[config.mk]
export PLATFORM = ihp-sg13g2
export DESIGN_NAME = fifo_rd_ctrl
export DESIGN_NICKNAME = d
export VERILOG_FILES = /design/src/rtl/fifo_rd_ctrl.sv
export SDC_FILE = /design/constraint.sdc
export NUM_CORES = 1
export LEC_CHECK = 0
export BUFFER_PORTS_ARGS = -buffer_cell sg13g2_buf_2
export CAP_MARGIN = 15
export CORE_UTILIZATION = 50
export DETAILED_ROUTE_END_ITERATION = 12
export PLACE_DENSITY = 0.74
export SYNTH_ARGS = -nofsm -noshare
export SYNTH_HDL_FRONTEND = slang
export SYNTH_SLANG_ARGS = --single-unit
[constraint.sdc]
create_clock -name clk -period 2.4 [get_ports clk]
set_clock_uncertainty 0.1 [all_clocks]
set_input_delay 0.24 -clock clk [delete_from_list [all_inputs] [get_ports clk]]
set_output_delay 0.24 -clock clk [all_outputs]
set_load 0.05 [all_outputs]
[src/rtl/fifo_rd_ctrl.sv]
// Purpose : read-side pointer/flag controller of an async FIFO (Gray pointers, level, flags).
// Latency : rd_addr is presented from the read pointer register; rd_valid follows one cycle after an accepted read.
// Backpres: reads are refused while empty (underflow pulse, no pointer move); no stall input.
//
// Ports:
//   clk, rst_n      read-domain clock, asynchronous active-low reset
//   rd_en           consumer read request
//   wptr_gray_sync  write pointer (Gray), already synchronized into clk
//   rd_addr         memory read address (low bits of binary read pointer)
//   rptr_gray       registered Gray read pointer for the write domain
//   empty           registered empty flag
//   almost_empty    registered, occupancy <= ALMOST_EMPTY_TH
//   rd_valid        memory data for the previous accepted read is valid
//   underflow       one-cycle pulse after a read attempted while empty
//   level           registered occupancy seen from the read side
module fifo_rd_ctrl #(
  parameter int ADDR_WIDTH      = 4,
  parameter int ALMOST_EMPTY_TH = 1
) (
  input  logic                  clk,
  input  logic                  rst_n,
  input  logic                  rd_en,
  input  logic [ADDR_WIDTH:0]   wptr_gray_sync,
  output logic [ADDR_WIDTH-1:0] rd_addr,
  output logic [ADDR_WIDTH:0]   rptr_gray,
  output logic                  empty,
  output logic                  almost_empty,
  output logic                  rd_valid,
  output logic                  underflow,
  output logic [ADDR_WIDTH:0]   level
);

  // Pointers carry one extra wrap bit so full (level = depth) and empty
  // (level = 0) are distinguishable.
  localparam int PW = ADDR_WIDTH + 1;
  localparam logic [PW-1:0] AE_TH = PW'(ALMOST_EMPTY_TH);

  logic [PW-1:0] rbin;
  logic [PW-1:0] rbin_next;
  logic [PW-1:0] rgray_next;
  logic [PW-1:0] wbin;
  logic [PW-1:0] level_next;
  logic          rd_accept;
  logic          empty_next;
  logic          almost_empty_next;

  // Address comes straight from the register so the memory sees a clean,
  // glitch-free read address.
  assign rd_addr = rbin[ADDR_WIDTH-1:0];

  always_comb begin
    rd_accept  = rd_en & ~empty;
    rbin_next  = rbin + {{ADDR_WIDTH{1'b0}}, rd_accept};
    rgray_next = rbin_next ^ (rbin_next >> 1);

    // Gray -> binary: each binary bit is the XOR of all Gray bits at and
    // above its position.
    wbin = '0;
    for (int i = 0; i < PW; i++) begin
      wbin[i] = ^(wptr_gray_sync >> i);
    end

    // Modulo arithmetic on the wrap-extended pointers yields 0..depth.
    level_next = wbin - rbin_next;

    // The synchronized write pointer can only lag the real one, so this
    // comparison may report empty late but never falsely report data.
    empty_next        = (rgray_next == wptr_gray_sync);
    almost_empty_next = (level_next <= AE_TH);
  end

  always_ff @(posedge clk or negedge rst_n) begin
    if (!rst_n) begin
      rbin         <= '0;
      rptr_gray    <= '0;
      empty        <= 1'b1;
      almost_empty <= 1'b1;
      level        <= '0;
      rd_valid     <= 1'b0;
      underflow    <= 1'b0;
    end else begin
      rbin         <= rbin_next;
      rptr_gray    <= rgray_next;
      empty        <= empty_next;
      almost_empty <= almost_empty_next;
      level        <= level_next;
      rd_valid     <= rd_accept;
      underflow    <= rd_en & empty;
    end
  end

endmodule

### After elaboration in Yosys (flattened, before gate mapping)

Index checks and enable logic that the tools add are counted.

| word-level totals | value |
|---|---|
| register bits | 19 |
| memories | 0 |
| bits in latches | 0 |
| RAM bits | 0 |
| output and inout bits | 18 |
| word-level logic and storage cells | 20 |
| bits of input ports | 8 |
| bits in read-only memories | 0 |

| cells by class | value |
|---|---|
| shifts and indexed selects | 0 |
| muxes and demuxes | 0 |
| $lt $le $gt $ge | 1 |
| divide/modulo/power cells | 0 |
| bitwise logic cells | 4 |
| equality and inequality tests | 1 |
| reduce and logical (&&, ||, !) cells | 5 |
| multipliers | 0 |
| add/subtract/negate cells | 2 |

Operator list:

| operator | count |
|---|---|
| 5-bit parity | 5 |
| 5-bit by 1-bit adder with 5-bit output | 1 |
| 5-bit equality test | 1 |
| 5-bit by 1-bit <= comparator with 1-bit output (second input constant) | 1 |
| 5-bit subtractor | 1 |
| 5-bit by 4-bit bitwise XOR with 5-bit output | 1 |
| 1-bit AND | 2 |
| 1-bit inverter | 1 |

### Depth between registers and ports, before layout

Gate-level depths: netlist of run 1.

| depth | value |
|---|---|
| depth after elaboration | 5 |
| depth in mapped cells | 10 |
| gate-level depth less buffers | 9 |

### Worst setup path before layout of run 1

No wires, ideal clock.

| timing path | value |
|---|---|
| kind | reg-to-reg |
| start | register rbin[1] |
| end | register level[4] |
| setup slack | 436 ps |
| path buffers | 0 |
| data required time | 2171 ps |
| stages on the path, launching flop included | 10 |
| setup time | 129 ps |
| period minus slack after synthesis | 1964 ps |
| arrival time | 1735 ps |
| path through | dfrbpq_1 and4_2 xnor2_1 inv_4 mux2_1 a221oi_1 or2_2 a21o_1 mux2_1 xnor2_1 |

| on the way | value |
|---|---|
| cells in the longest elaborated chain, start to end | 2 |

RTL lines:

| item | RTL line | RTL |
|---|---|---|
| start: declaration | 38 | `logic [PW-1:0] rbin;` |
| start signal: assignment | 82 | `rbin <= rbin_next;` |
| 5-bit by 1-bit adder with 5-bit output | 53 | `rbin_next = rbin + {{ADDR_WIDTH{1'b0}}, rd_accept};` |
| named net rbin_next[2] | 39 | `logic [PW-1:0] rbin_next;` |
| 5-bit subtractor | 64 | `level_next = wbin - rbin_next;` |
| named net level_next[4] | 42 | `logic [PW-1:0] level_next;` |
| end signal: assignment | 86 | `level <= level_next;` |
| end: declaration | 30 | `output logic [ADDR_WIDTH:0] level` |

The timed path passes the listed nets, and every way through them passes these cells.

### Worst setup path after layout of run 1

| timing path | value |
|---|---|
| start | register rbin[1] |
| end | register almost_empty |

| on the way | value |
|---|---|
| cells in the longest elaborated chain, start to end | 3 |

RTL lines:

| item | RTL line | RTL |
|---|---|---|
| 5-bit by 1-bit adder with 5-bit output | 53 |  |
| named net rbin_next[2] | 39 |  |
| 5-bit subtractor | 64 |  |
| 5-bit by 1-bit <= comparator with 1-bit output | 69 | `almost_empty_next = (level_next <= AE_TH);` |
| end signal: assignment | 85 | `almost_empty <= almost_empty_next;` |
| end: declaration | 27 | `output logic almost_empty,` |

The timed path passes the listed nets, and every way through them passes these cells.

==> results.txt, run 1 <==
The number of global-route vias before repair is 927. The max-fanout violation count is 0. The sequential area share after synthesis is 42.4%. The post-CTS resize count came out at 0. Row generation in the floorplan step produced 16 rows. Entering global routing, the biggest net connects 9 pins. The critical path data required time is 2.36 ns. The post-layout minimum cycle time came out at 2.11 ns. Summing all non-filler instances in the final layout gives an area of 0.00233 mm². At the end of routability-driven placement, the weighted congestion stood at 0.455. The setup check on the worst reg-to-reg path leaves a slack of 0.29 ns. The worst register-to-register path ends at almost_empty.

The commonest cells after synthesis are xnor2_1, dfrbpq_1, o21ai_1. The worst pin sits at a relative slew slack of 86.3%. The starting density of the core came out at 53.9%. Setup total negative slack on the finished layout was measured at 0 ns. The number of search-and-repair iterations in the first detailed-routing pass came out at 4. The filler cell count in the final layout is 209. The number of tap instances came out at 0.

The hold slack came out at 0.130 ns. The final layout contains 166 nets. The cell sitting at the root of the clock tree is a buf_2. The count of inserted antenna diode cells is 0. The kind of start point of the critical path is a register.

The die height is 99.5 µm. The tightest min-delay check is of the in2reg type. The number of port buffers is 25. The HPWL after detailed placement is 2780 µm.

The overall routed net length came out at 3440 µm. The cell total after placement is 151. The total routing usage reported by global routing is 5.41%. After synthesis, the largest area contributor takes up 42.4% of total cell area.

The count of final max-slew check failures is 0. The number of top-level design ports is 26. The highest fanout seen on the critical path came out at 8. The final-report hold violation count came out at 0. The core area is 0.00386 mm². Among all flip-flop cells after synthesis, the most frequent one is dfrbpq_1.

In the final layout, the multi-input gates occupy 0.00107 mm². The overflow left after global routing is 0. The worst setup path is of the reg2reg kind. The worst register-to-register path has a depth of 9.

The power density of the placed cells is 731 mW/mm². The vias per cell is 5.87. dfrbpq_1 takes more of the synthesized area than any other cell. The number of sinks handled by clock tree synthesis came out at 18.

The count of endpoints failing setup in the final report is 0. The sequential cell area is 882 µm². The final standard cell count with taps included and fillers excluded came out at 158. The overall via count from detail_route is 928. The max-cap violation count came out at 0.

The yosys synthesis warning count came out at 1. In this run the static leakage power is 108 nW. The cts-stage hold buffer count is 0. Setup repair after global routing left no endpoint under its margin. The buffer levels on the longest clock path is 2. The area of the mapped netlist is 0.00208 mm².

The most critical setup path has its endpoint at almost_empty. The flow ran to the end, and the final reports show no timing, DRC or antenna violations. The average footprint of a synthesized cell is 16.4 µm². The arrival time reported for the critical path endpoint is 2.07 ns. The proportion of layout cells with a drive suffix above 1 came out at 22.2%. The CTS clock-pin slew for the worst setup and hold paths is 0.06 ns. The cell area after placement is 0.00227 mm².

The startpoint identified for the worst register-to-register timing path is rbin[1]. Ranked by total cell area, the synthesized netlist is headed by dfrbpq_1, xnor2_1, o21ai_1. The number of buffers added for setup after CTS came out at 0. Tracing the worst setup path back leads to its startpoint at rbin[1]. The synthesized design contains 18 register bits.

The area added between synthesis and finish came out at 12.0%. The source-to-sink clock delay at the later pin of the worst-skew pair is 0.18 ns. The die outline area came out at 0.00990 mm². After synthesis, the netlist uses 28 different library cells. STA classifies the critical path endpoint as a register. In this run, CTS created clock tree buffers numbering 5.

Derived from the worst setup path, the maximum achievable clock frequency is 0.473 GHz. The CTS tree is built. The post-detailed-route count of antenna-violating nets came out at 0. The most frequent cell after synthesis is xnor2_1. The worst voltage drop across the vdd grid is 6.01 mV. The initial antenna violation count was 0.

The violation count after the first detailed-route iteration is 51. Synthesis handed over a netlist of 127 instances. At the pin with the least slew margin, the transition time is 0.344 ns.

The power after layout is 1.70 mW. After detailed routing, the number of remaining DRC violations is 0. The clock tree synthesis step divided the H-tree into 2 levels.

The post-route fraction of the period consumed by the critical path came out at 88.0%. The synthesized netlist net count is 135. The average detailed-routed wire length per instance came out at 21.8 µm. The x dimension of the die is 99.5 µm. The first-pass GRT wire length came out at 5750 µm.
sequential cells by signal, indices dropped and copies added (netlist names):
signal and count:
level 5, almost_empty 1, underflow 1, empty 1, rd_valid 1, rptr_gray 4, rbin 5
worst max-delay path: stages (launching register included):
cell and delay [ns]:
dfrbpq_1 0.28, and4_2 0.26, xnor2_1 0.26, inv_4 0.08, mux2_1 0.13, a221oi_1 0.33
xnor2_1 0.21, mux2_1 0.16, o21ai_1 0.09, nand3_1 0.09
per-layer routing:
layer / track usage [%] / share of wire (%) / wire length, µm
Metal2: 15.7 / 59 / 2020
Metal3: 7.06 / 38 / 1310
Metal4: 0 / 3.2 / 111
Metal5: 0 / 0 / 0
power by group:
part / switching (mW) / internal [mW]
clock: 0.0628 / 0.0438
combinational: 0.584 / 0.350
sequential: 0.0567 / 0.605
cells in the final DEF (no fill, tap or decap):
cell      synthesis  final
dfrbpq_1         18     18
inv_1             8     10
nand4_1           1      1
mux2_1            5      5
xor2_1            5      5
a221oi_1          3      3
buf_2             3     30
nor2b_1           3      3
nand2b_1          1      1
or3_1             1      1
and2_1            3      3
and4_2            1      1
nor3_1            4      4
inv_4             1      1
or2_2             1      1
a22oi_1           1      1
nor2_1            9      9
buf_1             0      5
o21ai_1          12     12
nand2_1           6      6
and3_1            1      1
a21o_1            1      1
and4_1            1      1
xnor2_1          22     22
nand3_1           7      7
inv_2             1      1
mux2_2            1      1
a21oi_1           4      4
per-stage QoR:
step           worst slack (ns)  utilization, %
2_1_floorplan             0.436               -
3_3_place_gp              0.423            58.8
3_5_place_dp              0.302            58.8
4_1_cts                   0.311            60.3
5_1_grt                   0.144            60.3
6_report                  0.288            60.3
area by class of cell:
type | instances | area share (%)
Clock buffer | 5 | 1.95
Multi-Input combinational cell | 93 | 45.8
Sequential cell | 18 | 37.9
Inverter | 10 | 2.65
Clock inverter | 2 | 0.468
Timing Repair Buffer | 30 | 11.3
cells by family after synthesis:
family / share of synthesized area, %
AO/OA/AOI/OAI: 10.2
XOR/XNOR: 18.8
buffers and inverters: 6.37
flip-flops: 42.4
multiplexers: 5.32
AND/OR/NAND/NOR: 16.8
how the worst min path moves through the flow:
stage / to / startpoint / cells after the start
2_1_floorplan: underflow / empty / 1
3_3_place_gp: underflow / empty / 1
3_5_place_dp: underflow / empty / 1
4_1_cts: underflow / rd_en / 2
5_1_grt: level[1] / rst_n / 1
6_report: underflow / rd_en / 2
Power figures use the tool's default switching activity.
==> run 2: changes to the inputs <==
Settings changed: CTS_CLUSTER_DIAMETER set to 150, PLACE_DENSITY 0.74 to unset, PLACE_DENSITY_LB_ADDON set to 0.2.
==> run 2 against run 1 <==
Flip-flop and latch count unchanged. Worst setup slack better by 0.051 ns. Sequential power about the same. Cell count unchanged. Global-route usage is 0.23 points lower.
==> results.txt, run 2 (synthesis results as in run 1) <==
The number of CTS-inserted buffers is 5 (unchanged). The number of top-level design ports is 26 (unchanged). Leading cell types in the layout, fill and taps excluded: buf_2, xnor2_1, dfrbpq_1 (unchanged). Top Registers: level (5), rbin (5), rptr_gray (4) (unchanged). The count of inserted antenna diode cells is 0 (unchanged). The number of levels in the clock H-tree came out at 2 (unchanged).

Run status: completed (unchanged). The number of search-and-repair iterations in the first detailed-routing pass was 4 (unchanged). The final standard cell count with taps included and fillers excluded is 158 (unchanged). The vias per cell was 5.75 (was 5.87).

The cts-stage hold buffer count came out at 0 (unchanged). The cell area after placement came out at 0.00227 mm² (unchanged). The proportion of layout cells with a drive suffix above 1 is 22.2% (unchanged). The source-to-sink clock delay at the later pin of the worst-skew pair came out at 0.19 ns (was 0.18 ns). The power density of the placed cells came to 732 mW/mm² (was 731 mW/mm²). The post-detailed-route count of antenna-violating nets was 0 (unchanged). The max-fanout violation count is 0 (unchanged). The transition time of the tightest slew-check pin is 0.343 ns (was 0.344 ns). The delay of the slowest critical-path stage came to 0.32 ns (was 0.33 ns). The routability congestion estimate from global placement was 0.473 (was 0.455).

The reg-to-reg setup timing slack was 0.34 ns (was 0.29 ns). The design area is 0.00233 mm² (unchanged). The overall routed net length came out at 3430 µm (was 3440 µm). The sequential cell area came out at 882 µm² (unchanged). The post-layout minimum cycle time was 2.06 ns (was 2.11 ns). The CTS tree is built (unchanged).

The overflow left after global routing was 0 (unchanged). The power after layout came out at 1.70 mW (about the same). The number of global-route vias before repair came out at 889 (was 927). The core area came out at 0.00386 mm² (unchanged). The die height came out at 99.5 µm (unchanged). The highest fanout seen on the critical path came to 8 (unchanged).

The number of sinks handled by clock tree synthesis is 18 (unchanged). The average detailed-routed wire length per instance is 21.7 µm (was 21.8 µm). RSZ-0062 raised after global routing: false (unchanged). The critical path data required time is 2.37 ns (was 2.36 ns). The violation count after the first detailed-route iteration was 55 (was 51). The area added between synthesis and finish is 12.0% (unchanged). The relative slew slack is 86.3% (about the same).

The timing-limited maximum frequency is 0.485 GHz (was 0.473 GHz). The first-pass GRT wire length was 5460 µm (was 5750 µm). The post-layout net count is 166 (unchanged).

The sum of net half-perimeters after detailed placement was 2710 µm (was 2780 µm). The number of design rule violations left after detail routing is 0 (unchanged). The hold slack came to 0.129 ns (was 0.130 ns). The largest net degree at the start of global routing is 9 (unchanged). The slowest cell on the critical path is a221oi_1 (unchanged). The kind of end point of the critical path was a register (unchanged).

The commonest non-fill, non-tap cell in the layout is buf_2 (unchanged). The class of the tightest hold or removal check is in2reg (unchanged). The filler cell count in the final layout is 202 (was 209). The cell total after placement was 151 (unchanged). The final-report hold violation count is 0 (unchanged).

The static leakage power is 110 nW (was 108 nW). The CTS clock-pin slew for the worst setup and hold paths is 0.06 ns (about the same). The count of endpoints failing setup in the final report came to 0 (unchanged).

The clock root buffer was buf_2 (unchanged). Critical path cell sequence: and4_2 -> xnor2_1 -> inv_4 -> mux2_1 -> a221oi_1 -> xnor2_1 -> mux2_1 -> o21ai_1 -> nand3_1 (unchanged). The initial antenna violation count is 0 (unchanged). The count of final max-slew check failures is 0 (unchanged).

The classification of the worst setup path is reg2reg (unchanged). The area of the multi-input gates is 0.00107 mm² (unchanged). The die outline area is 0.00990 mm² (unchanged).

The starting density of the core came to 53.9% (unchanged). The post-CTS resize count came out at 0 (unchanged). The worst voltage drop across the vdd grid was 4.77 mV (was 6.01 mV). The arrival time reported for the critical path endpoint came out at 2.04 ns (was 2.07 ns). The kind of start point of the critical path is a register (unchanged).

The post-route fraction of the period consumed by the critical path is 85.9% (was 88.0%). The row count is 16 (unchanged). The total routing usage reported by global routing is 5.18% (was 5.41%).

The number of port buffers came out at 25 (unchanged). The buffer levels on the longest clock path came out at 2 (unchanged). The number of buffers added for setup after CTS came out at 0 (unchanged).

The x dimension of the die came to 99.5 µm (unchanged). The number of tap instances is 0 (unchanged). The max-cap violation count came out at 0 (unchanged).

The overall via count from detail_route was 909 (was 928). The sum of negative setup slack is 0 ns (unchanged).
## run 2: cell counts in the layout (fill, tap and decap cells not counted)
Identical to the previous run, type by type.
## run 2: path summary, 6_finish.rpt
| path | endpoint | startpoint | depth (start not counted) |
|---|---|---|---|
| worst max-delay path | almost_empty | rbin[1] | 9 |
| worst min-delay path | underflow | rd_en | 2 |
| worst max register to register | almost_empty | rbin[1] | 9 |
| worst min register to register | underflow | empty | 1 |
| max in group asynchronous | rbin[4] | rst_n | 2 |
| min in group asynchronous | rbin[1] | rst_n | 1 |
## run 2: per-layer routing
layer	routed length, µm	part of all wire [%]	vias to the layer above	track usage [%]
Metal3	1360	40	17	7.13
Metal5	0	0	-	0
Metal4	60	1.8	0	0.152
Metal1	-	-	499	-
Metal2	2000	58	393	14.3
## run 2: worst max-delay path, delay by kind of cell (launching register included)
| kind | cells | cell delay (ns) |
|---|---|---|
| compound gates | 2 | 0.41 |
| simple gates | 2 | 0.33 |
| buf+inv | 1 | 0.08 |
| mux | 2 | 0.27 |
| flops | 1 | 0.28 |
| xor+xnor | 2 | 0.46 |
## run 2: power breakdown
part / switching (mW) / total [mW] / internal (mW)
logic: 0.584 / 0.934 / 0.350
registers: 0.0555 / 0.660 / 0.605
clock network: 0.0655 / 0.109 / 0.0439
total: 0.705 / 1.70 / 0.999
## run 2: layout make-up
type	count	area share, %
multi-input combinational	93	45.8
sequential	18	37.9
timing repair buffer	30	11.3
inverter	10	2.65
clock buffer	5	1.95
clock inverter	2	0.468
## run 2: through the flow
| step | worst slack (ns) | utilization [%] |
|---|---|---|
| global placement | 0.443 | 58.8 |
| floorplan | 0.436 | - |
| finish | 0.339 | 60.3 |
| global route | 0.172 | 60.3 |
| detailed placement | 0.346 | 58.8 |
| CTS | 0.356 | 60.3 |
==> run 3: changes to the inputs <==
Settings changed: CORE_MARGIN set to 30.
==> run 3 against run 2 <==
Count of clock-buffer cells in the layout unchanged. Die area increased by 57%. Via count increased by 2.3%. Wire length rose by 14%. Critical endpoint unchanged.
==> results.txt, run 3 (synthesis results as in run 1) <==
The cell area after placement came out at 0.00227 mm² (unchanged). Top Registers: level (5), rbin (5), rptr_gray (4) (unchanged). The critical path data required time is 2.38 ns (was 2.37 ns). The sequential cell area is 882 µm² (unchanged).

The first-pass GRT wire length came out at 6160 µm (was 5460 µm). The sum of net half-perimeters after detailed placement is 3110 µm (was 2710 µm). The routability congestion estimate from global placement is 0.490 (was 0.473). The transition time of the tightest slew-check pin is 0.306 ns (was 0.343 ns). The post-layout minimum cycle time came out at 1.98 ns (was 2.06 ns).

The cts-stage hold buffer count was 0 (unchanged). The post-detailed-route count of antenna-violating nets is 0 (unchanged). The classification of the worst setup path was reg2reg (unchanged). The number of global-route vias before repair is 937 (was 889). The relative slew slack was 87.8% (was 86.3%). The number of design rule violations left after detail routing is 0 (unchanged).

The total routing usage reported by global routing came out at 3.59% (was 5.18%). The number of buffers added for setup after CTS came out at 0 (unchanged). The max-cap violation count is 0 (unchanged). The number of top-level design ports is 26 (unchanged). The power after layout was 1.71 mW (was 1.70 mW).

The hold slack came out at 0.129 ns (about the same). The post-route fraction of the period consumed by the critical path came to 82.6% (was 85.9%). The overflow left after global routing is 0 (unchanged). The power density of the placed cells came out at 735 mW/mm² (was 732 mW/mm²). The capture point of the worst reg-to-reg path is almost_empty (unchanged). The CTS tree is built (unchanged). The count of inserted antenna diode cells came to 0 (unchanged).

The number of sinks handled by clock tree synthesis is 18 (unchanged). The final standard cell utilization of the core was 60.3% (unchanged). The area added between synthesis and finish came out at 12.0% (unchanged). The violation count after the first detailed-route iteration came out at 75 (was 55). The source-to-sink clock delay at the later pin of the worst-skew pair is 0.19 ns (about the same).

The final standard cell count with taps included and fillers excluded came out at 158 (unchanged). The commonest non-fill, non-tap cell in the layout is buf_2 (unchanged). The overall via count from detail_route was 930 (was 909).

The max-fanout violation count came out at 0 (unchanged). The count of final max-slew check failures came out at 0 (unchanged). The core area came out at 0.00386 mm² (unchanged).

The worst flop-to-flop path startpoint is rbin[1] (unchanged). The count of endpoints failing setup in the final report is 0 (unchanged). The die height came out at 124 µm (was 99.5 µm). The x dimension of the die came out at 124 µm (was 99.5 µm). The row count is 16 (unchanged).

The final-report hold violation count came out at 0 (unchanged). The initial antenna violation count is 0 (unchanged). The number of levels in the clock H-tree came out at 2 (unchanged). The average detailed-routed wire length per instance came to 24.7 µm (was 21.7 µm). The post-CTS resize count came to 0 (unchanged). The clock root buffer is buf_2 (unchanged). The die outline area came to 0.0155 mm² (was 0.00990 mm²). The kind of end point of the critical path is a register (unchanged). The reg-to-reg setup timing slack came out at 0.42 ns (was 0.34 ns).

The filler cell count in the final layout is 218 (was 202). The post-placement setup slack is 0.383 ns (was 0.346 ns). The number of tap instances came out at 0 (unchanged). The design area came to 0.00233 mm² (unchanged). The buffer levels on the longest clock path is 2 (unchanged). The number of search-and-repair iterations in the first detailed-routing pass is 4 (unchanged).

The highest fanout seen on the critical path is 8 (unchanged). The worst voltage drop across the vdd grid was 6.23 mV (was 4.77 mV). The number of port buffers is 25 (unchanged).

The largest net degree at the start of global routing came to 9 (unchanged). Run status: completed (unchanged). The starting density of the core is 53.9% (unchanged). The number of CTS-inserted buffers came out at 5 (unchanged). The CTS clock-pin slew for the worst setup and hold paths came to 0.06 ns (about the same).

The static leakage power is 105 nW (was 110 nW). RSZ-0062 raised after global routing: false (unchanged). The arrival time reported for the critical path endpoint was 1.96 ns (was 2.04 ns). The proportion of layout cells with a drive suffix above 1 is 22.2% (unchanged). The vias per cell was 5.89 (was 5.75). The post-layout net count was 166 (unchanged). The class of the tightest hold or removal check is in2async (was in2reg). The area of the multi-input gates came out at 0.00107 mm² (unchanged). The sum of negative setup slack came out at 0 ns (unchanged). The number of cells on the worst reg-to-reg path was 9 (unchanged).

The kind of start point of the critical path is a register (unchanged). Leading cell types in the layout, fill and taps excluded: buf_2, xnor2_1, dfrbpq_1 (unchanged). The worst-case setup margin in the final layout came out at 0.417 ns (was 0.339 ns). The overall routed net length is 3900 µm (was 3430 µm). The timing-limited maximum frequency is 0.504 GHz (was 0.485 GHz).

The cell total after placement is 151 (unchanged).
[run 3: worst max-delay path: stages, from the launching register on]
cell	delay, ns
dfrbpq_1	0.28
and4_2	0.25
xnor2_1	0.25
inv_4	0.08
mux2_1	0.12
a221oi_1	0.29
xnor2_1	0.19
mux2_1	0.16
o21ai_1	0.09
nand3_1	0.07
[run 3: per-layer routing]
layer,track usage (%),part of all wire [%],vias to the layer above,routed length [µm]
Metal1,-,-,500,-
Metal2,9.88,59,414,2300
Metal3,5.03,40,16,1550
Metal4,0,1.1,0,44
Metal5,0,0,-,0
[run 3: layout make-up]
type                            count  area share, %
Clock buffer                        5           1.95
Timing Repair Buffer               30           11.3
Clock inverter                      2          0.468
Inverter                           10           2.65
Multi-Input combinational cell     93           45.8
Sequential cell                    18           37.9
[run 3: worst max-delay path by stage]
stage / slack, ns / start / to / cells past startpoint
floorplan: 0.44 / rbin[1] / level[4] / 9
global placement: 0.44 / wptr_gray_sync[3] / almost_empty / 9
detailed placement: 0.38 / wptr_gray_sync[3] / almost_empty / 9
CTS: 0.40 / rbin[1] / almost_empty / 9
global route: 0.23 / rbin[0] / almost_empty / 9
finish: 0.42 / rbin[1] / almost_empty / 9
[run 3: power by group]
group	internal (mW)	switching (mW)	total [mW]
clock network	0.0438	0.0647	0.109
registers	0.605	0.0553	0.660
logic	0.350	0.592	0.942
total	0.999	0.712	1.71
